===== src/rtl/renode_axi_burst_normalizer_if.sv =====
// -----------------------------------------------------------------------------
// renode_axi_if
// AXI4 bundle shared by the DUT manager, the burst normalizer and the Renode
// co-simulation subordinate.
//   aclk, areset_n : carried for the endpoints that need them.
//   aw*/w*/b*      : write address, write data and write response channels.
//   ar*/r*         : read address and read data channels.
// Modports: manager drives requests and write data; subordinate drives readies,
// responses and read data.
// -----------------------------------------------------------------------------
interface renode_axi_if #(
  parameter int AddressWidth       = 32,
  parameter int DataWidth          = 32,
  parameter int TransactionIdWidth = 8
) (
  input logic aclk,
  input logic areset_n
);
  localparam int StrobeWidth = DataWidth / 8;

  logic [TransactionIdWidth-1:0] awid;
  logic [AddressWidth-1:0]       awaddr;
  logic [7:0]                    awlen;
  logic [2:0]                    awsize;
  logic [1:0]                    awburst;
  logic                          awvalid;
  logic                          awready;

  logic [DataWidth-1:0]          wdata;
  logic [StrobeWidth-1:0]        wstrb;
  logic                          wlast;
  logic                          wvalid;
  logic                          wready;

  logic [TransactionIdWidth-1:0] bid;
  logic [1:0]                    bresp;
  logic                          bvalid;
  logic                          bready;

  logic [TransactionIdWidth-1:0] arid;
  logic [AddressWidth-1:0]       araddr;
  logic [7:0]                    arlen;
  logic [2:0]                    arsize;
  logic [1:0]                    arburst;
  logic                          arvalid;
  logic                          arready;

  logic [TransactionIdWidth-1:0] rid;
  logic [DataWidth-1:0]          rdata;
  logic [1:0]                    rresp;
  logic                          rlast;
  logic                          rvalid;
  logic                          rready;

  modport manager (
    input  aclk, areset_n,
    output awid, awaddr, awlen, awsize, awburst, awvalid, input awready,
    output wdata, wstrb, wlast, wvalid, input wready,
    input  bid, bresp, bvalid, output bready,
    output arid, araddr, arlen, arsize, arburst, arvalid, input arready,
    input  rid, rdata, rresp, rlast, rvalid, output rready
  );

  modport subordinate (
    input  aclk, areset_n,
    input  awid, awaddr, awlen, awsize, awburst, awvalid, output awready,
    input  wdata, wstrb, wlast, wvalid, output wready,
    output bid, bresp, bvalid, input bready,
    input  arid, araddr, arlen, arsize, arburst, arvalid, output arready,
    output rid, rdata, rresp, rlast, rvalid, input rready
  );
endinterface


===== src/rtl/renode_axi_burst_normalizer.sv =====
// -----------------------------------------------------------------------------
// renode_axi_burst_normalizer
// Splits every upstream AXI4 burst (FIXED, INCR, WRAP, any length) into a
// series of single-beat INCR transactions downstream and merges the downstream
// responses back into one upstream burst response. Read and write paths are
// independent FSMs, each owning one burst at a time.
//   aclk     : clock, rising edge
//   areset_n : asynchronous active-low reset
//   s_bus    : upstream port (faces the DUT manager)
//   m_bus    : downstream port (faces the Renode AXI subordinate)
// Illegal bursts (reserved type, malformed WRAP) never reach m_bus: reads are
// answered locally with SLVERR beats, writes are drained and answered SLVERR.
// -----------------------------------------------------------------------------
module renode_axi_burst_normalizer #(
  parameter int AddressWidth       = 32,
  parameter int DataWidth          = 32,
  parameter int TransactionIdWidth = 8
) (
  input logic                  aclk,
  input logic                  areset_n,
  renode_axi_if.subordinate    s_bus,
  renode_axi_if.manager        m_bus
);
  localparam logic [1:0] BURST_FIXED = 2'd0;
  localparam logic [1:0] BURST_INCR  = 2'd1;
  localparam logic [1:0] BURST_WRAP  = 2'd2;
  localparam logic [1:0] BURST_RSVD  = 2'd3;
  localparam logic [1:0] RESP_OKAY   = 2'd0;
  localparam logic [1:0] RESP_SLVERR = 2'd2;

  typedef enum logic [1:0] {RD_IDLE, RD_AR, RD_R, RD_ERR} rd_state_e;
  typedef enum logic [2:0] {WR_IDLE, WR_AW, WR_W, WR_B, WR_RESP, WR_DRAIN} wr_state_e;

  function automatic logic burst_invalid(input logic [1:0] burst, input logic [7:0] len,
                                         input logic [AddressWidth-1:0] addr,
                                         input logic [2:0] size);
    logic [AddressWidth-1:0] mask;
    mask = (AddressWidth'(1) << size) - AddressWidth'(1);
    if (burst == BURST_RSVD) return 1'b1;
    if (burst == BURST_WRAP) begin
      if (!(len inside {8'd1, 8'd3, 8'd7, 8'd15})) return 1'b1;
      if ((addr & mask) != '0) return 1'b1;
    end
    return 1'b0;
  endfunction

  // WRAP windows are always a power of two (len+1 in {2,4,8,16}), so the
  // modulo reduces to a mask.
  function automatic logic [AddressWidth-1:0] next_addr(input logic [1:0] burst,
                                                        input logic [7:0] len,
                                                        input logic [2:0] size,
                                                        input logic [AddressWidth-1:0] start,
                                                        input logic [AddressWidth-1:0] cur);
    logic [AddressWidth-1:0] bytes;
    logic [AddressWidth-1:0] window;
    logic [AddressWidth-1:0] base;
    logic [AddressWidth-1:0] nxt;
    bytes  = AddressWidth'(1) << size;
    window = bytes * (AddressWidth'(len) + AddressWidth'(1));
    base   = start & ~(window - AddressWidth'(1));
    case (burst)
      BURST_INCR: nxt = (cur & ~(bytes - AddressWidth'(1))) + bytes;
      BURST_WRAP: nxt = base + ((cur + bytes - base) & (window - AddressWidth'(1)));
      default:    nxt = cur;
    endcase
    return nxt;
  endfunction

  // Response codes are numerically ordered OKAY<EXOKAY<SLVERR<DECERR.
  function automatic logic [1:0] resp_merge(input logic [1:0] a, input logic [1:0] b);
    return (b > a) ? b : a;
  endfunction

  // ---------------------------------------------------------------------------
  // Read path
  // ---------------------------------------------------------------------------
  rd_state_e                     rd_state_q, rd_state_d;
  logic [TransactionIdWidth-1:0] rd_id_q, rd_id_d;
  logic [AddressWidth-1:0]       rd_start_q, rd_start_d;
  logic [AddressWidth-1:0]       rd_addr_q, rd_addr_d;
  logic [2:0]                    rd_size_q, rd_size_d;
  logic [7:0]                    rd_len_q, rd_len_d;
  logic [1:0]                    rd_burst_q, rd_burst_d;
  logic [7:0]                    rd_beat_q, rd_beat_d;
  logic                          rd_last;

  assign rd_last = (rd_beat_q == rd_len_q);

  always_ff @(posedge aclk or negedge areset_n) begin
    if (!areset_n) begin
      rd_state_q <= RD_IDLE;
      rd_id_q    <= '0;
      rd_start_q <= '0;
      rd_addr_q  <= '0;
      rd_size_q  <= '0;
      rd_len_q   <= '0;
      rd_burst_q <= '0;
      rd_beat_q  <= '0;
    end else begin
      rd_state_q <= rd_state_d;
      rd_id_q    <= rd_id_d;
      rd_start_q <= rd_start_d;
      rd_addr_q  <= rd_addr_d;
      rd_size_q  <= rd_size_d;
      rd_len_q   <= rd_len_d;
      rd_burst_q <= rd_burst_d;
      rd_beat_q  <= rd_beat_d;
    end
  end

  always_comb begin
    rd_state_d = rd_state_q;
    rd_id_d    = rd_id_q;
    rd_start_d = rd_start_q;
    rd_addr_d  = rd_addr_q;
    rd_size_d  = rd_size_q;
    rd_len_d   = rd_len_q;
    rd_burst_d = rd_burst_q;
    rd_beat_d  = rd_beat_q;
    case (rd_state_q)
      RD_IDLE: begin
        if (s_bus.arvalid) begin
          rd_id_d    = s_bus.arid;
          rd_start_d = s_bus.araddr;
          rd_addr_d  = s_bus.araddr;
          rd_size_d  = s_bus.arsize;
          rd_len_d   = s_bus.arlen;
          rd_burst_d = s_bus.arburst;
          rd_beat_d  = '0;
          rd_state_d = burst_invalid(s_bus.arburst, s_bus.arlen, s_bus.araddr, s_bus.arsize)
                       ? RD_ERR : RD_AR;
        end
      end
      RD_AR: begin
        if (m_bus.arready) rd_state_d = RD_R;
      end
      RD_R: begin
        if (m_bus.rvalid && s_bus.rready) begin
          if (rd_last) begin
            rd_state_d = RD_IDLE;
          end else begin
            rd_beat_d  = rd_beat_q + 8'd1;
            rd_addr_d  = next_addr(rd_burst_q, rd_len_q, rd_size_q, rd_start_q, rd_addr_q);
            rd_state_d = RD_AR;
          end
        end
      end
      RD_ERR: begin
        if (s_bus.rready) begin
          if (rd_last) rd_state_d = RD_IDLE;
          else         rd_beat_d  = rd_beat_q + 8'd1;
        end
      end
      default: rd_state_d = RD_IDLE;
    endcase
  end

  always_comb begin
    s_bus.arready = (rd_state_q == RD_IDLE);
    m_bus.arvalid = (rd_state_q == RD_AR);
    m_bus.araddr  = rd_addr_q;
    m_bus.arid    = rd_id_q;
    m_bus.arlen   = 8'd0;
    m_bus.arsize  = rd_size_q;
    m_bus.arburst = BURST_INCR;
    s_bus.rid     = rd_id_q;
    s_bus.rvalid  = 1'b0;
    s_bus.rdata   = '0;
    s_bus.rresp   = RESP_OKAY;
    s_bus.rlast   = 1'b0;
    m_bus.rready  = 1'b0;
    case (rd_state_q)
      RD_R: begin
        s_bus.rvalid = m_bus.rvalid;
        s_bus.rdata  = m_bus.rdata;
        s_bus.rresp  = m_bus.rresp;
        s_bus.rlast  = rd_last;
        m_bus.rready = s_bus.rready;
      end
      RD_ERR: begin
        s_bus.rvalid = 1'b1;
        s_bus.rresp  = RESP_SLVERR;
        s_bus.rlast  = rd_last;
      end
      default: ;
    endcase
  end

  // ---------------------------------------------------------------------------
  // Write path
  // ---------------------------------------------------------------------------
  wr_state_e                     wr_state_q, wr_state_d;
  logic [TransactionIdWidth-1:0] wr_id_q, wr_id_d;
  logic [AddressWidth-1:0]       wr_start_q, wr_start_d;
  logic [AddressWidth-1:0]       wr_addr_q, wr_addr_d;
  logic [2:0]                    wr_size_q, wr_size_d;
  logic [7:0]                    wr_len_q, wr_len_d;
  logic [1:0]                    wr_burst_q, wr_burst_d;
  logic [7:0]                    wr_beat_q, wr_beat_d;
  logic [1:0]                    wr_resp_q, wr_resp_d;
  logic                          wr_last;

  assign wr_last = (wr_beat_q == wr_len_q);

  always_ff @(posedge aclk or negedge areset_n) begin
    if (!areset_n) begin
      wr_state_q <= WR_IDLE;
      wr_id_q    <= '0;
      wr_start_q <= '0;
      wr_addr_q  <= '0;
      wr_size_q  <= '0;
      wr_len_q   <= '0;
      wr_burst_q <= '0;
      wr_beat_q  <= '0;
      wr_resp_q  <= RESP_OKAY;
    end else begin
      wr_state_q <= wr_state_d;
      wr_id_q    <= wr_id_d;
      wr_start_q <= wr_start_d;
      wr_addr_q  <= wr_addr_d;
      wr_size_q  <= wr_size_d;
      wr_len_q   <= wr_len_d;
      wr_burst_q <= wr_burst_d;
      wr_beat_q  <= wr_beat_d;
      wr_resp_q  <= wr_resp_d;
    end
  end

  always_comb begin
    wr_state_d = wr_state_q;
    wr_id_d    = wr_id_q;
    wr_start_d = wr_start_q;
    wr_addr_d  = wr_addr_q;
    wr_size_d  = wr_size_q;
    wr_len_d   = wr_len_q;
    wr_burst_d = wr_burst_q;
    wr_beat_d  = wr_beat_q;
    wr_resp_d  = wr_resp_q;
    case (wr_state_q)
      WR_IDLE: begin
        if (s_bus.awvalid) begin
          wr_id_d    = s_bus.awid;
          wr_start_d = s_bus.awaddr;
          wr_addr_d  = s_bus.awaddr;
          wr_size_d  = s_bus.awsize;
          wr_len_d   = s_bus.awlen;
          wr_burst_d = s_bus.awburst;
          wr_beat_d  = '0;
          wr_resp_d  = RESP_OKAY;
          wr_state_d = burst_invalid(s_bus.awburst, s_bus.awlen, s_bus.awaddr, s_bus.awsize)
                       ? WR_DRAIN : WR_AW;
        end
      end
      WR_AW: begin
        if (m_bus.awready) wr_state_d = WR_W;
      end
      WR_W: begin
        if (s_bus.wvalid && m_bus.wready) begin
          // A misplaced wlast is a protocol error by the manager; keep any
          // worse response already collected.
          if (s_bus.wlast != wr_last) wr_resp_d = resp_merge(wr_resp_q, RESP_SLVERR);
          wr_state_d = WR_B;
        end
      end
      WR_B: begin
        if (m_bus.bvalid) begin
          wr_resp_d = resp_merge(wr_resp_q, m_bus.bresp);
          if (wr_last) begin
            wr_state_d = WR_RESP;
          end else begin
            wr_beat_d  = wr_beat_q + 8'd1;
            wr_addr_d  = next_addr(wr_burst_q, wr_len_q, wr_size_q, wr_start_q, wr_addr_q);
            wr_state_d = WR_AW;
          end
        end
      end
      WR_RESP: begin
        if (s_bus.bready) wr_state_d = WR_IDLE;
      end
      WR_DRAIN: begin
        if (s_bus.wvalid) begin
          if (wr_last) begin
            wr_resp_d  = RESP_SLVERR;
            wr_state_d = WR_RESP;
          end else begin
            wr_beat_d  = wr_beat_q + 8'd1;
          end
        end
      end
      default: wr_state_d = WR_IDLE;
    endcase
  end

  always_comb begin
    s_bus.awready = (wr_state_q == WR_IDLE);
    m_bus.awvalid = (wr_state_q == WR_AW);
    m_bus.awaddr  = wr_addr_q;
    m_bus.awid    = wr_id_q;
    m_bus.awlen   = 8'd0;
    m_bus.awsize  = wr_size_q;
    m_bus.awburst = BURST_INCR;
    s_bus.wready  = 1'b0;
    m_bus.wvalid  = 1'b0;
    m_bus.wdata   = '0;
    m_bus.wstrb   = '0;
    m_bus.wlast   = 1'b0;
    m_bus.bready  = (wr_state_q == WR_B);
    s_bus.bvalid  = (wr_state_q == WR_RESP);
    s_bus.bid     = wr_id_q;
    s_bus.bresp   = (wr_state_q == WR_RESP) ? wr_resp_q : RESP_OKAY;
    case (wr_state_q)
      WR_W: begin
        s_bus.wready = m_bus.wready;
        m_bus.wvalid = s_bus.wvalid;
        m_bus.wdata  = s_bus.wdata;
        m_bus.wstrb  = s_bus.wstrb;
        m_bus.wlast  = 1'b1;
      end
      WR_DRAIN: s_bus.wready = 1'b1;
      default: ;
    endcase
  end

  // Downstream IDs and rlast carry nothing the normalizer needs: IDs are
  // regenerated from the latched upstream ID and every downstream read is
  // a single beat.
  logic unused_inputs;
  assign unused_inputs = ^{m_bus.bid, m_bus.rid, m_bus.rlast, BURST_FIXED};
endmodule


===== src/flat_wrapper.sv =====
// flat-port wrapper written by rule: the top's interface ports become plain ports
module renode_axi_burst_normalizer_flat 
#(
  parameter int AddressWidth       = 32,
  parameter int DataWidth          = 32,
  parameter int TransactionIdWidth = 8
)
  (aclk, areset_n, s_bus_awid, s_bus_awaddr, s_bus_awlen, s_bus_awsize, s_bus_awburst, s_bus_awvalid, s_bus_awready, s_bus_wdata, s_bus_wstrb, s_bus_wlast, s_bus_wvalid, s_bus_wready, s_bus_bid, s_bus_bresp, s_bus_bvalid, s_bus_bready, s_bus_arid, s_bus_araddr, s_bus_arlen, s_bus_arsize, s_bus_arburst, s_bus_arvalid, s_bus_arready, s_bus_rid, s_bus_rdata, s_bus_rresp, s_bus_rlast, s_bus_rvalid, s_bus_rready, m_bus_awid, m_bus_awaddr, m_bus_awlen, m_bus_awsize, m_bus_awburst, m_bus_awvalid, m_bus_awready, m_bus_wdata, m_bus_wstrb, m_bus_wlast, m_bus_wvalid, m_bus_wready, m_bus_bid, m_bus_bresp, m_bus_bvalid, m_bus_bready, m_bus_arid, m_bus_araddr, m_bus_arlen, m_bus_arsize, m_bus_arburst, m_bus_arvalid, m_bus_arready, m_bus_rid, m_bus_rdata, m_bus_rresp, m_bus_rlast, m_bus_rvalid, m_bus_rready);
  renode_axi_if #(.AddressWidth(AddressWidth), .DataWidth(DataWidth), .TransactionIdWidth(TransactionIdWidth)) s_bus_i (.aclk(aclk), .areset_n(areset_n));
  renode_axi_if #(.AddressWidth(AddressWidth), .DataWidth(DataWidth), .TransactionIdWidth(TransactionIdWidth)) m_bus_i (.aclk(aclk), .areset_n(areset_n));
  input logic aclk;
  input logic areset_n;
  input wire logic [$bits(s_bus_i.awid)-1:0] s_bus_awid;
  input wire logic [$bits(s_bus_i.awaddr)-1:0] s_bus_awaddr;
  input wire logic [$bits(s_bus_i.awlen)-1:0] s_bus_awlen;
  input wire logic [$bits(s_bus_i.awsize)-1:0] s_bus_awsize;
  input wire logic [$bits(s_bus_i.awburst)-1:0] s_bus_awburst;
  input wire logic [$bits(s_bus_i.awvalid)-1:0] s_bus_awvalid;
  output wire logic [$bits(s_bus_i.awready)-1:0] s_bus_awready;
  input wire logic [$bits(s_bus_i.wdata)-1:0] s_bus_wdata;
  input wire logic [$bits(s_bus_i.wstrb)-1:0] s_bus_wstrb;
  input wire logic [$bits(s_bus_i.wlast)-1:0] s_bus_wlast;
  input wire logic [$bits(s_bus_i.wvalid)-1:0] s_bus_wvalid;
  output wire logic [$bits(s_bus_i.wready)-1:0] s_bus_wready;
  output wire logic [$bits(s_bus_i.bid)-1:0] s_bus_bid;
  output wire logic [$bits(s_bus_i.bresp)-1:0] s_bus_bresp;
  output wire logic [$bits(s_bus_i.bvalid)-1:0] s_bus_bvalid;
  input wire logic [$bits(s_bus_i.bready)-1:0] s_bus_bready;
  input wire logic [$bits(s_bus_i.arid)-1:0] s_bus_arid;
  input wire logic [$bits(s_bus_i.araddr)-1:0] s_bus_araddr;
  input wire logic [$bits(s_bus_i.arlen)-1:0] s_bus_arlen;
  input wire logic [$bits(s_bus_i.arsize)-1:0] s_bus_arsize;
  input wire logic [$bits(s_bus_i.arburst)-1:0] s_bus_arburst;
  input wire logic [$bits(s_bus_i.arvalid)-1:0] s_bus_arvalid;
  output wire logic [$bits(s_bus_i.arready)-1:0] s_bus_arready;
  output wire logic [$bits(s_bus_i.rid)-1:0] s_bus_rid;
  output wire logic [$bits(s_bus_i.rdata)-1:0] s_bus_rdata;
  output wire logic [$bits(s_bus_i.rresp)-1:0] s_bus_rresp;
  output wire logic [$bits(s_bus_i.rlast)-1:0] s_bus_rlast;
  output wire logic [$bits(s_bus_i.rvalid)-1:0] s_bus_rvalid;
  input wire logic [$bits(s_bus_i.rready)-1:0] s_bus_rready;
  output wire logic [$bits(m_bus_i.awid)-1:0] m_bus_awid;
  output wire logic [$bits(m_bus_i.awaddr)-1:0] m_bus_awaddr;
  output wire logic [$bits(m_bus_i.awlen)-1:0] m_bus_awlen;
  output wire logic [$bits(m_bus_i.awsize)-1:0] m_bus_awsize;
  output wire logic [$bits(m_bus_i.awburst)-1:0] m_bus_awburst;
  output wire logic [$bits(m_bus_i.awvalid)-1:0] m_bus_awvalid;
  input wire logic [$bits(m_bus_i.awready)-1:0] m_bus_awready;
  output wire logic [$bits(m_bus_i.wdata)-1:0] m_bus_wdata;
  output wire logic [$bits(m_bus_i.wstrb)-1:0] m_bus_wstrb;
  output wire logic [$bits(m_bus_i.wlast)-1:0] m_bus_wlast;
  output wire logic [$bits(m_bus_i.wvalid)-1:0] m_bus_wvalid;
  input wire logic [$bits(m_bus_i.wready)-1:0] m_bus_wready;
  input wire logic [$bits(m_bus_i.bid)-1:0] m_bus_bid;
  input wire logic [$bits(m_bus_i.bresp)-1:0] m_bus_bresp;
  input wire logic [$bits(m_bus_i.bvalid)-1:0] m_bus_bvalid;
  output wire logic [$bits(m_bus_i.bready)-1:0] m_bus_bready;
  output wire logic [$bits(m_bus_i.arid)-1:0] m_bus_arid;
  output wire logic [$bits(m_bus_i.araddr)-1:0] m_bus_araddr;
  output wire logic [$bits(m_bus_i.arlen)-1:0] m_bus_arlen;
  output wire logic [$bits(m_bus_i.arsize)-1:0] m_bus_arsize;
  output wire logic [$bits(m_bus_i.arburst)-1:0] m_bus_arburst;
  output wire logic [$bits(m_bus_i.arvalid)-1:0] m_bus_arvalid;
  input wire logic [$bits(m_bus_i.arready)-1:0] m_bus_arready;
  input wire logic [$bits(m_bus_i.rid)-1:0] m_bus_rid;
  input wire logic [$bits(m_bus_i.rdata)-1:0] m_bus_rdata;
  input wire logic [$bits(m_bus_i.rresp)-1:0] m_bus_rresp;
  input wire logic [$bits(m_bus_i.rlast)-1:0] m_bus_rlast;
  input wire logic [$bits(m_bus_i.rvalid)-1:0] m_bus_rvalid;
  output wire logic [$bits(m_bus_i.rready)-1:0] m_bus_rready;
  assign s_bus_i.awid = s_bus_awid;
  assign s_bus_i.awaddr = s_bus_awaddr;
  assign s_bus_i.awlen = s_bus_awlen;
  assign s_bus_i.awsize = s_bus_awsize;
  assign s_bus_i.awburst = s_bus_awburst;
  assign s_bus_i.awvalid = s_bus_awvalid;
  assign s_bus_awready = s_bus_i.awready;
  assign s_bus_i.wdata = s_bus_wdata;
  assign s_bus_i.wstrb = s_bus_wstrb;
  assign s_bus_i.wlast = s_bus_wlast;
  assign s_bus_i.wvalid = s_bus_wvalid;
  assign s_bus_wready = s_bus_i.wready;
  assign s_bus_bid = s_bus_i.bid;
  assign s_bus_bresp = s_bus_i.bresp;
  assign s_bus_bvalid = s_bus_i.bvalid;
  assign s_bus_i.bready = s_bus_bready;
  assign s_bus_i.arid = s_bus_arid;
  assign s_bus_i.araddr = s_bus_araddr;
  assign s_bus_i.arlen = s_bus_arlen;
  assign s_bus_i.arsize = s_bus_arsize;
  assign s_bus_i.arburst = s_bus_arburst;
  assign s_bus_i.arvalid = s_bus_arvalid;
  assign s_bus_arready = s_bus_i.arready;
  assign s_bus_rid = s_bus_i.rid;
  assign s_bus_rdata = s_bus_i.rdata;
  assign s_bus_rresp = s_bus_i.rresp;
  assign s_bus_rlast = s_bus_i.rlast;
  assign s_bus_rvalid = s_bus_i.rvalid;
  assign s_bus_i.rready = s_bus_rready;
  assign m_bus_awid = m_bus_i.awid;
  assign m_bus_awaddr = m_bus_i.awaddr;
  assign m_bus_awlen = m_bus_i.awlen;
  assign m_bus_awsize = m_bus_i.awsize;
  assign m_bus_awburst = m_bus_i.awburst;
  assign m_bus_awvalid = m_bus_i.awvalid;
  assign m_bus_i.awready = m_bus_awready;
  assign m_bus_wdata = m_bus_i.wdata;
  assign m_bus_wstrb = m_bus_i.wstrb;
  assign m_bus_wlast = m_bus_i.wlast;
  assign m_bus_wvalid = m_bus_i.wvalid;
  assign m_bus_i.wready = m_bus_wready;
  assign m_bus_i.bid = m_bus_bid;
  assign m_bus_i.bresp = m_bus_bresp;
  assign m_bus_i.bvalid = m_bus_bvalid;
  assign m_bus_bready = m_bus_i.bready;
  assign m_bus_arid = m_bus_i.arid;
  assign m_bus_araddr = m_bus_i.araddr;
  assign m_bus_arlen = m_bus_i.arlen;
  assign m_bus_arsize = m_bus_i.arsize;
  assign m_bus_arburst = m_bus_i.arburst;
  assign m_bus_arvalid = m_bus_i.arvalid;
  assign m_bus_i.arready = m_bus_arready;
  assign m_bus_i.rid = m_bus_rid;
  assign m_bus_i.rdata = m_bus_rdata;
  assign m_bus_i.rresp = m_bus_rresp;
  assign m_bus_i.rlast = m_bus_rlast;
  assign m_bus_i.rvalid = m_bus_rvalid;
  assign m_bus_rready = m_bus_i.rready;
  renode_axi_burst_normalizer #(.AddressWidth(AddressWidth), .DataWidth(DataWidth), .TransactionIdWidth(TransactionIdWidth)) u_core (.aclk(aclk), .areset_n(areset_n), .s_bus(s_bus_i), .m_bus(m_bus_i));
endmodule

===== config.mk =====
export PLATFORM = asap7
export DESIGN_NAME = renode_axi_burst_normalizer_flat
export DESIGN_NICKNAME = d
export VERILOG_FILES = /design/src/rtl/renode_axi_burst_normalizer_if.sv /design/src/rtl/renode_axi_burst_normalizer.sv /design/src/flat_wrapper.sv
export SDC_FILE = /design/constraint.sdc
export NUM_CORES = 1
export LEC_CHECK = 0
export BUFFER_PORTS_ARGS = -buffer_cell BUFx2_ASAP7_75t_R
export CELL_PAD_IN_SITES_DETAIL_PLACEMENT = 1
export CELL_PAD_IN_SITES_GLOBAL_PLACEMENT = 2
export CORE_ASPECT_RATIO = 0.6
export CORE_MARGIN = 1
export CORE_UTILIZATION = 38
export CORNER = TC
export CTS_CLUSTER_SIZE = 24
export DETAILED_ROUTE_END_ITERATION = 12
export PLACE_DENSITY_LB_ADDON = 0.1
export SLEW_MARGIN = 20
export SYNTH_ARGS = -nofsm -noshare
export SYNTH_HDL_FRONTEND = slang
export SYNTH_SLANG_ARGS = --single-unit

===== constraint.sdc =====
# times in ps, capacitances in fF
create_clock -name aclk -period 2230 [get_ports aclk]
set_clock_uncertainty 5 [all_clocks]
set_input_delay 446 -clock aclk [delete_from_list [all_inputs] [get_ports aclk]]
set_output_delay 446 -clock aclk [all_outputs]
set_load 2 [all_outputs]

### Word level (Yosys, flattened, before mapping)

Index checks and enable logic that the tools add are counted.

| cells by class | value |
|---|---|
| add/subtract/negate cells | 18 |
| $mul | 2 |
| magnitude comparators | 2 |
| eq/ne operators | 46 |
| shifts and indexed selects | 4 |
| mux-type cells | 104 |
| bitwise operators | 12 |
| reduce and logical (&&, ||, !) cells | 23 |

Operators with widths:

| cell | number |
|---|---|
| 32-bit bitwise AND | 8 |
| 32-bit two-way mux | 8 |
| 32-bit case mux with 2 select lines | 4 |
| 32-bit adder | 6 |
| 32-bit inverter | 4 |
| 1-bit by 3-bit left shift with 32-bit output, first input constant | 4 |
| 32-bit by 1-bit subtractor with 32-bit output, second input constant | 4 |
| 32-bit by 32-bit multiplier with 32-bit output | 2 |
| 8-bit two-way mux | 8 |
| 32-bit nonzero test | 2 |
| 32-bit by 2-bit subtractor with 32-bit output, second input constant | 2 |
| 32-bit subtractor | 2 |
| 1-bit two-way mux | 51 |
| 8-bit case mux with 3 select lines | 2 |
| 2-bit two-way mux | 15 |
| 3-bit two-way mux | 9 |
| 2-bit by 1-bit != test with 1-bit output, second input constant | 10 |
| 8-bit by 1-bit adder with 9-bit output, second input constant | 2 |
| 3-bit case mux with 6 select lines | 1 |
| 8-bit by 1-bit adder with 8-bit output, second input constant | 2 |
| 2-bit equality test, second input constant | 8 |
| 8-bit by 1-bit equality test with 1-bit output, second input constant | 2 |
| 8-bit by 2-bit equality test with 1-bit output, second input constant | 2 |
| 8-bit by 3-bit equality test with 1-bit output, second input constant | 2 |
| other kinds (28) | 51 |

| storage, ports and cells | value |
|---|---|
| register bits | 193 |
| output and inout port bits | 206 |
| word-level logic and storage cells | 228 |

### Longest topological paths before layout

Gate-level depths: netlist of run 1.

| logic depth | value |
|---|---|
| word-level depth | 19 |
| gate-level depth with buffers | 28 |
| depth with buffers taken out | 27 |

### Worst setup path after synthesis of run 1

OpenSTA, ideal clock, no wires.

| timing path | value |
|---|---|
| path kind | reg-to-reg |
| from | register u_core.wr_len_q[0] |
| to | register u_core.wr_addr_q[14], in the netlist u_core.m_bus.awaddr[14] |
| setup time | 8.6 ps |
| arrival | 946.6 ps |
| setup slack | 1,269.9 ps |
| stages on the path, launching flop included | 29 |
| buffers on the path | 3 |
| period minus slack after synthesis | 960.1 ps |
| cells stage by stage | DFFASRHQNx1 -> BUFx2 -> OR4x1 -> XOR2x2 -> BUFx2 -> NAND2x1 -> AND5x1 -> AOI22x1 -> OA211x2 -> FAx1 -> FAx1 -> INVx1 -> XNOR2x2 -> XNOR2x2 -> OR2x2 -> BUFx2 -> FAx1 -> INVx1 -> FAx1 -> INVx1 -> FAx1 -> MAJx2 -> MAJx2 -> OR5x1 -> MAJx2 -> NAND2x1 -> XNOR2x2 -> OA211x2 -> OA22x2 |

| on the way | value |
|---|---|
| longest elaborated chain between the ends | 12 |
| elaborated cells on any way between the ends | 15 |

Ends and longest elaborated chain:

| element | RTL line | text |
|---|---|---|
| start: declaration | renode_axi_burst_normalizer.sv:197 | `logic [7:0] wr_len_q, wr_len_d;` |
| start signal: assignment | renode_axi_burst_normalizer.sv:222 | `wr_len_q <= wr_len_d;` |
| 8-bit by 1-bit adder with 9-bit output | renode_axi_burst_normalizer.sv:59 | `window = bytes * (AddressWidth'(len) + AddressWidth'(1));` |
| 32-bit by 32-bit multiplier with 32-bit output | renode_axi_burst_normalizer.sv:59 |  |
| 32-bit by 1-bit subtractor with 32-bit output | renode_axi_burst_normalizer.sv:60, renode_axi_burst_normalizer.sv:63 |  |
| 32-bit inverter | renode_axi_burst_normalizer.sv:60 | `base = start & ~(window - AddressWidth'(1));` |
| 32-bit bitwise AND | renode_axi_burst_normalizer.sv:60 |  |
| 32-bit subtractor | renode_axi_burst_normalizer.sv:63 | `BURST_WRAP: nxt = base + ((cur + bytes - base) & (window - AddressWidth'(1)));` |
| 32-bit bitwise AND | renode_axi_burst_normalizer.sv:63 |  |
| 32-bit adder | renode_axi_burst_normalizer.sv:63 |  |
| 32-bit case mux with 2 select lines | renode_axi_burst_normalizer.sv:61 | `case (burst)` |
| 32-bit two-way mux | renode_axi_burst_normalizer.sv:268 | `if (wr_last) begin` |
| 32-bit two-way mux | renode_axi_burst_normalizer.sv:266 | `if (m_bus.bvalid) begin` |
| 32-bit case mux with 2 select lines | renode_axi_burst_normalizer.sv:239 | `case (wr_state_q)` |
| end signal: assignment | renode_axi_burst_normalizer.sv:220 | `wr_addr_q <= wr_addr_d;` |
| end: declaration | renode_axi_burst_normalizer.sv:195 | `logic [AddressWidth-1:0] wr_addr_q, wr_addr_d;` |

Several ways; a longest one is shown, not always the timed one. The select of a mux whose other input is x is not followed.
A chain may end at the register's enable or synchronous reset.

### Worst setup path after layout of run 1

| timing path | value |
|---|---|
| from | register u_core.wr_size_q[0], in the netlist u_core.m_bus.awsize[0] |
| to | register u_core.wr_addr_q[14], in the netlist u_core.m_bus.awaddr[14] |

| on the way | value |
|---|---|
| longest elaborated chain between the ends | 12 |
| elaborated cells on any way between the ends | 17 |

Ends and longest elaborated chain:

| element | RTL line | text |
|---|---|---|
| start: declaration | renode_axi_burst_normalizer.sv:196 | `logic [2:0] wr_size_q, wr_size_d;` |
| start signal: assignment | renode_axi_burst_normalizer.sv:221 | `wr_size_q <= wr_size_d;` |
| 1-bit by 3-bit left shift with 32-bit output * | renode_axi_burst_normalizer.sv:58 | `bytes = AddressWidth'(1) << size;` |
| 32-bit by 32-bit multiplier with 32-bit output | renode_axi_burst_normalizer.sv:59 |  |
| 32-bit by 1-bit subtractor with 32-bit output | renode_axi_burst_normalizer.sv:60, renode_axi_burst_normalizer.sv:63 |  |
| 32-bit inverter | renode_axi_burst_normalizer.sv:60 |  |
| 32-bit bitwise AND | renode_axi_burst_normalizer.sv:60 |  |
| 32-bit subtractor | renode_axi_burst_normalizer.sv:63 |  |
| 32-bit bitwise AND | renode_axi_burst_normalizer.sv:63 |  |
| 32-bit adder | renode_axi_burst_normalizer.sv:63 |  |
| 32-bit case mux with 2 select lines * | renode_axi_burst_normalizer.sv:61 |  |
| 32-bit two-way mux * | renode_axi_burst_normalizer.sv:268 |  |
| 32-bit two-way mux * | renode_axi_burst_normalizer.sv:266 |  |
| 32-bit case mux with 2 select lines * | renode_axi_burst_normalizer.sv:239 |  |

Mark *: on every way between the ends. The rest lies on a longest branch, timed or not. The select of a mux whose other input is x is not followed.

==> metrics.md, run 1 <==
| Metric | Value |
|---|---|
| DRT iter0 DRCs | `about 500` |
| Worst path depth | `25` |
| Post-synth top flop | `DFFASRHQNx1` |
| Reg area | `about 73 sq um` |
| Hold-fix buffer count after cts | `0` |
| Register bit total from synthesis | `193` |
| Cell taking the most area after synthesis | `DFFASRHQNx1` |
| Fillers | `around 5,000` |
| Core outline area | `745 sq um` |
| Worst path slowest cell | `DFFASRHQNx1` |
| Number of cell rows | `78` |
| Crit end category | `flop` |
| Vias in the first global route | `22,463` |
| Setup Crit Path Kind | `flop to flop` |
| Syn_area_per_cell | `0.122 sq um` |
| Most instantiated cells after synthesis | `AO21x1, INVx1, DFFASRHQNx1, BUFx2, AND2x2` |
| RD Place Congestion | `0.588` |
| First-pass GRT wire length | `~13,000 microns` |
| Max-cap violations | `0` |
| Reg2Reg Depth | `25` |
| Most numerous cell in the Yosys netlist | `AO21x1` |
| Worst Hold Class | `flop to flop` |
| Largest net degree at the start of global routing | `between 70 and 80` |
| Status | `finished clean` |
| Final net count | `approximately 3,000` |
| Drt pass-1 iters | `4` |
| Grt total ovfl | `0` |
| Final hold violations | `0` |
| Post-detail-place hpwl | `~7000 microns` |
| Routed Antenna Nets | `0` |
| Buffers and inverters on the worst path | `5` |
| Diode count | `0` |
| Req. time, crit path | `2314 ps` |
| Hold Path Stages | `1` |
| GRT Total Usage | `between 10% and 20%` |
| Share of cells above drive strength 1 | `37.7%` |
| Post-Syn Area | `about 290 sq um` |
| Syn Inst Count | `around 2,300` |
| RSZ-0062 raised after global routing | `no` |
| TritonCTS Sinks | `193` |
| Vias after detailed routing | `around 25,000` |
| Post-CTS setup buffers | `0` |
| Yosys warnings | `1` |
| Starting Density | `38.4%` |
| Peak Freq | `0.859 GHz` |
| Clock transition at path regs | `19 ps` |
| Worst setup SP type | `flop` |
| CTS Buf Count | `17` |
| Rel. slew slack | `24.3%` |
| CP max FO | `21` |
| Critical path arrival | `1249 ps` |
| Post-synth top area share | `about a quarter` |
| Setup violations, final | `0` |
| DRC violations left | `0` |
| Die height | `23.2 microns` |
| Drt wl/cell | `2.97 microns` |
| Max incr delay on CP | `133 ps` |
| Die Width | `37.4 microns` |
| Synth top area cells | `DFFASRHQNx1, AO21x1, XNOR2x2` |
| Setup TNS | `0 ps` |
| Worst-Margin Slew | `242 ps` |
| Multi-input logic area | `190 sq um` |
| Clock latency on the worst-skew pair | `about 100 ps` |
| Fin crit period | `1164 ps` |
| Synth cell types | `42` |
| CP delay by family, top | `adder cells` |
| Fraction of registers with async set/reset | `100%` |
| Die Area | `a little under 900 sq um` |
| CTS tree | `done` |
| Clock tree buffer depth | `2` |
| Flop-to-flop setup slack | `1066 ps` |
| Final Cycle Share | `a little over half` |
| Root Driver | `BUFx8` |
| Cts repair resizes | `0` |
| Vias/cell | `8.20` |
| H-tree level count | `4` |
| Ports | `roughly 410` |
| Area Overhead vs Synth | `14.0%` |
| Final Slew Violations | `0` |
| Final WL | `8900 microns` |
| PortBufs | `between 300 and 400` |
| Sequential fraction of the synthesis area | `25.6%` |
==> registers in the layout, summed over array words and instances (netlist names) <==
signal,count
u_core.wr_burst_q,2
u_core.wr_beat_q,8
u_core.m_bus.awid,8
u_core.wr_state_q,3
u_core.m_bus.araddr,32
u_core.m_bus.arsize,3
u_core.m_bus.awsize,3
u_core.wr_resp_q,2
u_core.rd_burst_q,2
u_core.rd_state_q,2
u_core.rd_len_q,8
u_core.wr_start_q,32
u_core.m_bus.arid,8
u_core.wr_len_q,8
u_core.rd_start_q,32
u_core.rd_beat_q,8
u_core.m_bus.awaddr,32
==> worst register-to-register path: stages (launching register included) <==
cell,delay [ps]
DFFASRHQNx1,133
INVx1,123
AND2x2,73
AO222x2,59
INVx1,26
AOI22x1,26
OA211x2,57
FAx1,46
FAx1,43
INVx1,31
XNOR2x2,41
XNOR2x2,28
OR2x2,28
FAx1,59
INVx1,22
FAx1,36
INVx1,25
FAx1,36
MAJx2,48
MAJx2,33
OR5x1,50
MAJx2,30
NAND2x1,13
XNOR2x2,37
OA211x2,30
OA22x2,27
==> stage by stage <==
stage | worst slack [ps] | std cells | util (%) | hold slack [ps] | cell area [sq um]
after floorplan | 1270 | 2551 | - | 49.7 | 295
final | 1066 | 2998 | 43.7 | 52.0 | 326
after CTS | 1064 | 2995 | 43.6 | 52.6 | 325
after global routing | 1032 | 2998 | 43.7 | 54.3 | 326
after detailed placement | 1073 | 2963 | 42.5 | 53.0 | 317
after global placement | 1083 | 2963 | 42.5 | 52.3 | 317
==> layout make-up <==
cell class              instances  area share, %
multi-input cells            1746           58.3
clock inverters                11          0.703
repair buffers                396           9.13
flip-flops and latches        193           22.5
inverters                     222           2.99
clock buffers                  21           1.80
tie cells                     213           2.86
well taps                     196           1.75
==> cell usage in the layout (no fill, tap or decap), drive strengths merged, types with 104 or more instances in the layout <==
| master | synthesis | routed |
|---|---|---|
| OR3 | 118 | 118 |
| AND3 | 140 | 140 |
| INV | 222 | 228 |
| DFFASRHQN | 193 | 193 |
| AO21 | 281 | 281 |
| OA211 | 111 | 111 |
| AND2 | 156 | 156 |
| XNOR2 | 137 | 137 |
| NOR2 | 126 | 126 |
| TIEHI | 1 | 195 |
| NAND2 | 104 | 104 |
| BUF | 177 | 417 |
==> metal layers <==
layer / routed length [microns] / up-vias / GRT usage, % / part of all wire (%)
M7: 0 / - / 0 / 0
M6: 0 / 0 / 0 / 0
M5: 272 / 0 / 2.55 / 3.1
M4: 1160 / 301 / 5.82 / 13
M3: 3540 / 1638 / 19.9 / 40
M2: 3930 / 13838 / 31.7 / 44
M1: - / 8797 / - / -
==> kinds of logic after synthesis <==
family / share of synthesized area (%)
buffers and inverters: 7.93
DFF: 25.6
AOI/OAI and AO/OA: 28.4
and+or+nand+nor: 25.7
xor gates and xnor gates: 9.38
other: 0.0306
adders and majority gates: 2.94
==> worst paths after layout <==
check	to	start
min in group asynchronous	u_core.m_bus.arid[0]	areset_n
hold reg to reg	u_core.rd_start_q[14]	u_core.rd_start_q[14]
max in group asynchronous	u_core.wr_start_q[12]	areset_n
hold / removal	u_core.rd_start_q[14]	u_core.rd_start_q[14]
setup reg to reg	u_core.m_bus.awaddr[14]	u_core.m_bus.awsize[0]
setup / recovery	u_core.m_bus.awaddr[14]	u_core.m_bus.awsize[0]
Power of run 1 is left out: the tool's default activity adds up to more than one toggle a clock period on the data nets, which glitch-free logic cannot reach.
==> run 2, diff against run 1 <==
--- a/config.mk
+++ b/config.mk
@@ -10,7 +10,7 @@
 export CELL_PAD_IN_SITES_GLOBAL_PLACEMENT = 2
 export CORE_ASPECT_RATIO = 0.6
 export CORE_MARGIN = 1
-export CORE_UTILIZATION = 38
+export CORE_UTILIZATION = 33
 export CORNER = TC
 export CTS_CLUSTER_SIZE = 24
 export DETAILED_ROUTE_END_ITERATION = 12
==> constraint.sdc (replaced) <==
# times in ps, capacitances in fF
create_clock -name aclk -period 940 [get_ports aclk]
set_clock_uncertainty 5 [all_clocks]
set_input_delay 188 -clock aclk [delete_from_list [all_inputs] [get_ports aclk]]
set_output_delay 188 -clock aclk [all_outputs]
set_load 2 [all_outputs]
==> run 2 against run 1 <==
Against the previous run: sequential cell count unchanged; register-to-register slack worse by 1100 ps; fmax increased by 25%; utilization shrank 4.8 points; first-iteration DRC count rose by 21%; routed wire length grew 4.2%; critical endpoint unchanged; largest cell class unchanged; highest routed layer unchanged.
==> metrics.md, run 2 (same netlist as run 1, synthesis figures left out) <==
| Metric | Value |
|---|---|
| Largest net degree at the start of global routing | `70 (-4.1%)` |
| Fillers | `5,426 (+8.5%)` |
| Ports | `414 (unchanged)` |
| Starting Density | `33.2% (-5.2 points)` |
| DRT iter0 DRCs | `609 (+21%)` |
| Peak Freq | `1.08 GHz (+25%)` |
| Setup Crit Path Kind | `flop to flop` |
| Reg area | `73.2 sq um (unchanged)` |
| Final net count | `3,120 (+3.1%)` |
| Die Area | `992 sq um (+14%)` |
| CTS Buf Count | `17 (unchanged)` |
| Root Driver | `BUFx8` |
| H-tree level count | `4 (unchanged)` |
| Drt wl/cell | `2.98 microns (+0.56%)` |
| Setup TNS | `0 ps (unchanged)` |
| Vias/cell | `8.10 (-1.1%)` |
| Vias after detailed routing | `25,167 (+2.4%)` |
| Final Slew Violations | `0 (unchanged)` |
| Routed Antenna Nets | `0 (unchanged)` |
| Post-detail-place hpwl | `7300 microns (+4.7%)` |
| Reg2Reg Depth | `25 (unchanged)` |
| Dpl ws | `-13.0 ps (-1086 ps)` |
| Most common cell after layout, fill and taps aside | `BUFx2` |
| Worst Hold Class | `flop to flop` |
| TritonCTS Sinks | `193 (unchanged)` |
| Status | `finished clean` |
| Max-cap violations | `0 (unchanged)` |
| Crit end category | `flop` |
| CP max FO | `6 (-71%)` |
| Req. time, crit path | `1012 ps (-1302 ps)` |
| Clock tree buffer depth | `2 (unchanged)` |
| Area Overhead vs Synth | `17.2%` |
| Clock transition at path regs | `18 ps (about the same)` |
| Diode count | `0 (unchanged)` |
| CTS tree | `done` |
| RD Place Congestion | `0.583 (-0.88%)` |
| GRT Total Usage | `11.0% (-1.1 points)` |
| Rel. slew slack | `8.87% (-15 points)` |
| Hold Path Stages | `1 (unchanged)` |
| Die Width | `40.0 microns (+6.9%)` |
| Worst setup SP type | `flop` |
| Most frequent cells in the layout | `BUFx2, AO21x1, INVx1` |
| Share of cells above drive strength 1 | `39.7% (+2.1 points)` |
| Clock latency on the worst-skew pair | `88 ps (-10 ps)` |
| Drt pass-1 iters | `4 (unchanged)` |
| Critical path arrival | `1000 ps (-248 ps)` |
| Multi-input logic area | `190 sq um (about the same)` |
| Final Cycle Share | `98.7% (+47 points)` |
| Grt total ovfl | `0 (unchanged)` |
| RSZ-0062 raised after global routing | `yes` |
| Number of cell rows | `84 (+7.7%)` |
| Final hold slack | `52.0 ps (+0.00470 ps)` |
| Setup ws final | `12.1 ps (-1054 ps)` |
| Final WL | `9270 microns (+4.2%)` |
| PortBufs | `376 (unchanged)` |
| DRC violations left | `0 (unchanged)` |
| Hold-fix buffer count after cts | `0 (unchanged)` |
| Die height | `24.8 microns (+6.7%)` |
| Final hold violations | `0 (unchanged)` |
| First-pass GRT wire length | `13,600 microns (+3.7%)` |
| Worst-Margin Slew | `292 ps (+49.4 ps)` |
| Setup violations, final | `0 (unchanged)` |
| Core outline area | `861 sq um (+16%)` |
| Vias in the first global route | `23,052 (+2.6%)` |
| Fin crit period | `928 ps (-236 ps)` |
-- run 2: repair_timing --
action                     4_1_cts  5_1_grt
setup endpoints to repair        3        9
resized for setup                0        3
setup buffers                    2       22
pin swaps                        3       35
-- run 2: area by class of cell --
| type | instances | share of cell area, % |
|---|---|---|
| clock buffers | 19 | 1.67 |
| multi-input cells | 1746 | 56.7 |
| clock inverters | 12 | 0.814 |
| repair buffers | 490 | 11.4 |
| flip-flops and latches | 193 | 21.8 |
| tie cells | 213 | 2.78 |
| well taps | 211 | 1.84 |
| inverters | 222 | 2.90 |
-- run 2: critical path, cell delays in order (launching register included) --
cell and delay, ps:
DFFASRHQNx1 83, BUFx3 32, OR5x1 55, XOR2x2 43
NOR3x1 22, OR4x1 51, XNOR2x2 35, OR2x2 27
FAx1 29, INVx1 20, XNOR2x2 32, XNOR2x2 35
OR2x2 27, FAx1 52, INVx1 22, FAx1 30
INVx1 25, FAx1 31, MAJx2 41, MAJx2 31
OR5x1 49, MAJx2 29, NAND2x1 14, XNOR2x2 35
OA211x2 30, OA22x2 26
-- run 2: path summary, 6_finish.rpt --
check / start / endpoint / slack [ps]
max: u_core.wr_len_q[0] / u_core.m_bus.awaddr[14] / 12
min: u_core.rd_start_q[14] / u_core.rd_start_q[14] / 52
max reg2reg: u_core.wr_len_q[0] / u_core.m_bus.awaddr[14] / 12
min reg2reg: u_core.rd_start_q[14] / u_core.rd_start_q[14] / 52
max in group asynchronous: areset_n / u_core.wr_start_q[23] / 601
min in group asynchronous: areset_n / u_core.m_bus.arid[4] / 95
-- run 2: through the flow --
stage          area (sq um)  utilization, %  std cells
3_3_place_gp            324            37.6       3047
3_5_place_dp            324            37.6       3047
5_1_grt                 335            38.9       3106
6_report                335            38.9       3106
2_1_floorplan           295               -       2551
4_1_cts                 332            38.6       3080
-- run 2: routing by layer --
metal  up-vias  part of all wire, %  global-route usage (%)  wire length, microns
M6           0                    0                       0                     0
M4         298                   10                    4.82                   967
M3        1440                   41                    18.2                  3760
M5           0                  3.1                    2.34                   285
M1        8986                    -                       -                     -
M2       14443                   46                    29.0                  4250
M7           -                    0                       0                     0
Power of run 2 is left out for the same reason.
==> run 3, diff against run 2 <==
--- a/config.mk
+++ b/config.mk
@@ -5,7 +5,9 @@
 export SDC_FILE = /design/constraint.sdc
 export NUM_CORES = 1
 export LEC_CHECK = 0
+export ABC_AREA = 1
 export BUFFER_PORTS_ARGS = -buffer_cell BUFx2_ASAP7_75t_R
+export CAP_MARGIN = 25
 export CELL_PAD_IN_SITES_DETAIL_PLACEMENT = 1
 export CELL_PAD_IN_SITES_GLOBAL_PLACEMENT = 2
 export CORE_ASPECT_RATIO = 0.6
==> run 3 against run 2 <==
Against the previous run: design area increased by 6.2%; fmax increased by 3.7%; sequential cell count unchanged; count of clock-buffer cells in the layout increased by 1; global-route usage decreased by 0.45 points.
==> metrics.md, run 3 <==
| Metric | Value |
|---|---|
| Status | `finished clean` |
| First-pass GRT wire length | `14,000 microns (+2.4%)` |
| Post-detail-place hpwl | `7690 microns (+5.3%)` |
| Number of cell rows | `87 (+3.6%)` |
| Most frequent cells in the layout | `BUFx2, NOR2x1, INVx1` |
| Setup violations, final | `0 (unchanged)` |
| Drt pass-1 iters | `4 (unchanged)` |
| Largest net degree at the start of global routing | `87 (+24%)` |
| Most instantiated cells after synthesis | `NOR2x1, INVx1, AO21x1, AOI21x1, NAND2x1` |
| Final WL | `9370 microns (+1.1%)` |
| Max incr delay on CP | `82 ps (about the same)` |
| Dpl ws | `21.3 ps (+34.3 ps)` |
| Most common cell after layout, fill and taps aside | `BUFx2` |
| Fraction of registers with async set/reset | `100% (unchanged)` |
| Setup TNS | `0 ps (unchanged)` |
| Post-Syn Area | `310 sq um (+8.3%)` |
| Clock tree buffer depth | `2 (unchanged)` |
| R2r startpoint | `u_core.wr_len_q[1]` |
| Share of cells above drive strength 1 | `29.0% (-11 points)` |
| Die Area | `1070 sq um (+7.8%)` |
| Fin util | `38.3% (-0.55 points)` |
| CTS Buf Count | `17 (unchanged)` |
| Routed Antenna Nets | `0 (unchanged)` |
| Diode count | `0 (unchanged)` |
| Setup ws final | `45.1 ps (+33.1 ps)` |
| Buffers and inverters on the worst path | `7 (+3)` |
| TritonCTS Sinks | `193 (unchanged)` |
| Fin crit period | `895 ps (-33.1 ps)` |
| CP max FO | `9 (+3)` |
| Cell taking the most area after synthesis | `DFFASRHQNx1` |
| Post-synth top area share | `23.6% (-2.0 points)` |
| Final hold slack | `53.6 ps (+1.61 ps)` |
| Vias in the first global route | `23,588 (+2.3%)` |
| Yosys warnings | `1 (unchanged)` |
| Most used cell, CP | `INVx1` |
| CTS tree | `done` |
| GRT Total Usage | `10.6% (-0.45 points)` |
| Clock latency on the worst-skew pair | `88 ps (about the same)` |
| Most numerous cell in the Yosys netlist | `NOR2x1` |
| Synth cell types | `46 (+9.5%)` |
| Drt wl/cell | `2.78 microns (-6.8%)` |
| Area Overhead vs Synth | `14.8%` |
| Ports | `414 (unchanged)` |
| Post-CTS setup buffers | `0 (-2)` |
| Worst setup SP type | `flop` |
| Vias after detailed routing | `25,002 (-0.66%)` |
| Post-synth top flop | `DFFASRHQNx1` |
| Die height | `25.7 microns (+3.8%)` |
| Syn Inst Count | `2,619 (+12%)` |
| Final hold violations | `0 (unchanged)` |
| Clock transition at path regs | `17 ps (-2 ps)` |
| RSZ-0062 raised after global routing | `no` |
| RD Place Congestion | `0.590 (+1.2%)` |
| Setup Crit Path Kind | `flop to flop` |
| Rel. slew slack | `23.2% (+14 points)` |
| DRT iter0 DRCs | `375 (-38%)` |
| Hold-fix buffer count after cts | `0 (unchanged)` |
| Starting Density | `33.4% (+0.20 points)` |
| Cts repair resizes | `0 (unchanged)` |
| Crit end category | `flop` |
| Max-cap violations | `0 (unchanged)` |
| DRC violations left | `0 (unchanged)` |
| Die Width | `41.5 microns (+3.9%)` |
| PortBufs | `376 (unchanged)` |
| Root Driver | `BUFx8` |
| Grt total ovfl | `0 (unchanged)` |
| Synth top area cells | `DFFASRHQNx1, NOR2x1, AOI21x1` |
| HP Start | `u_core.m_bus.araddr[17]` |
| Final Cycle Share | `95.2% (-3.5 points)` |
| Final net count | `3,374 (+8.1%)` |
| Worst path slowest cell | `DFFASRHQNx1` |
| H-tree level count | `4 (unchanged)` |
| Sequential fraction of the synthesis area | `23.6% (-2.0 points)` |
| Register bit total from synthesis | `193 (unchanged)` |
| Req. time, crit path | `998 ps (-14 ps)` |
| Vias/cell | `7.42 (-8.4%)` |
| Final Slew Violations | `0 (unchanged)` |
| Worst Hold Class | `flop to flop` |
| Core outline area | `927 sq um (+7.7%)` |
| Peak Freq | `1.12 GHz (+3.7%)` |
| CP delay by family, top | `adder cells` |
| Critical path arrival | `953 ps (-47 ps)` |
| Syn_area_per_cell | `0.118 sq um (-3.2%)` |
| CP startpoint | `u_core.wr_len_q[1]` |
| Worst-Margin Slew | `246 ps (-45.7 ps)` |
[run 3: worst register-to-register path, delay by kind of cell (launching register included)]
| family | cells | stage delay, ps |
|---|---|---|
| xor gates and xnor gates | 3 | 118 |
| AOI/OAI and AO/OA | 8 | 157 |
| DFF | 1 | 82 |
| and+or+nand+nor | 3 | 55 |
| buffers and inverters | 7 | 156 |
| adders and majority gates | 7 | 298 |
[run 3: path summary, 6_finish.rpt]
kind                                      endpoint  slack [ps]  cells after the start
max in group asynchronous     u_core.rd_burst_q[1]         623                      2
min                        u_core.m_bus.araddr[17]          54                      1
max                        u_core.m_bus.awaddr[11]          45                     28
max reg2reg                u_core.m_bus.awaddr[11]          45                     28
min in group asynchronous  u_core.m_bus.awaddr[13]         110                      1
min reg2reg                u_core.m_bus.araddr[17]          54                      1
[run 3: per-layer routing]
metal,wire [microns],up-vias,part of all wire (%),global-route usage [%]
M6,0,0,0,0
M3,3830,1304,41,17.5
M2,4300,14161,46,27.5
M4,1050,223,11,5.33
M5,195,4,2.1,1.98
M1,-,9310,-,-
M7,0,-,0,0
[run 3: stage by stage]
stage / instance area [sq um] / instances
2_1_floorplan: 319 / 2830
3_3_place_gp: 346 / 3330
3_5_place_dp: 346 / 3330
4_1_cts: 355 / 3362
5_1_grt: 356 / 3368
6_report: 356 / 3368
[run 3: cells by family after synthesis]
kind of cell               count (synthesis)  synth area share, %
adders and majority gates                 41                 2.42
other                                      2               0.0282
DFF                                      193                 23.6
xor gates and xnor gates                 142                 7.36
AOI/OAI and AO/OA                        776                 27.5
and+or+nand+nor                          962                 30.2
buffers and inverters                    503                 8.92
[run 3: final cells by class]
class,count,area (sq um)
Fill cell,5946,572
Multi-Input combinational cell,1921,209
Sequential cell,193,73.2
Timing Repair Buffer,433,32.9
Inverter,358,16.5
Tie cell,213,9.32
Tap cell,218,6.36
Clock buffer,20,5.89
Clock inverter,12,2.64
Power of run 3 is left out for the same reason.
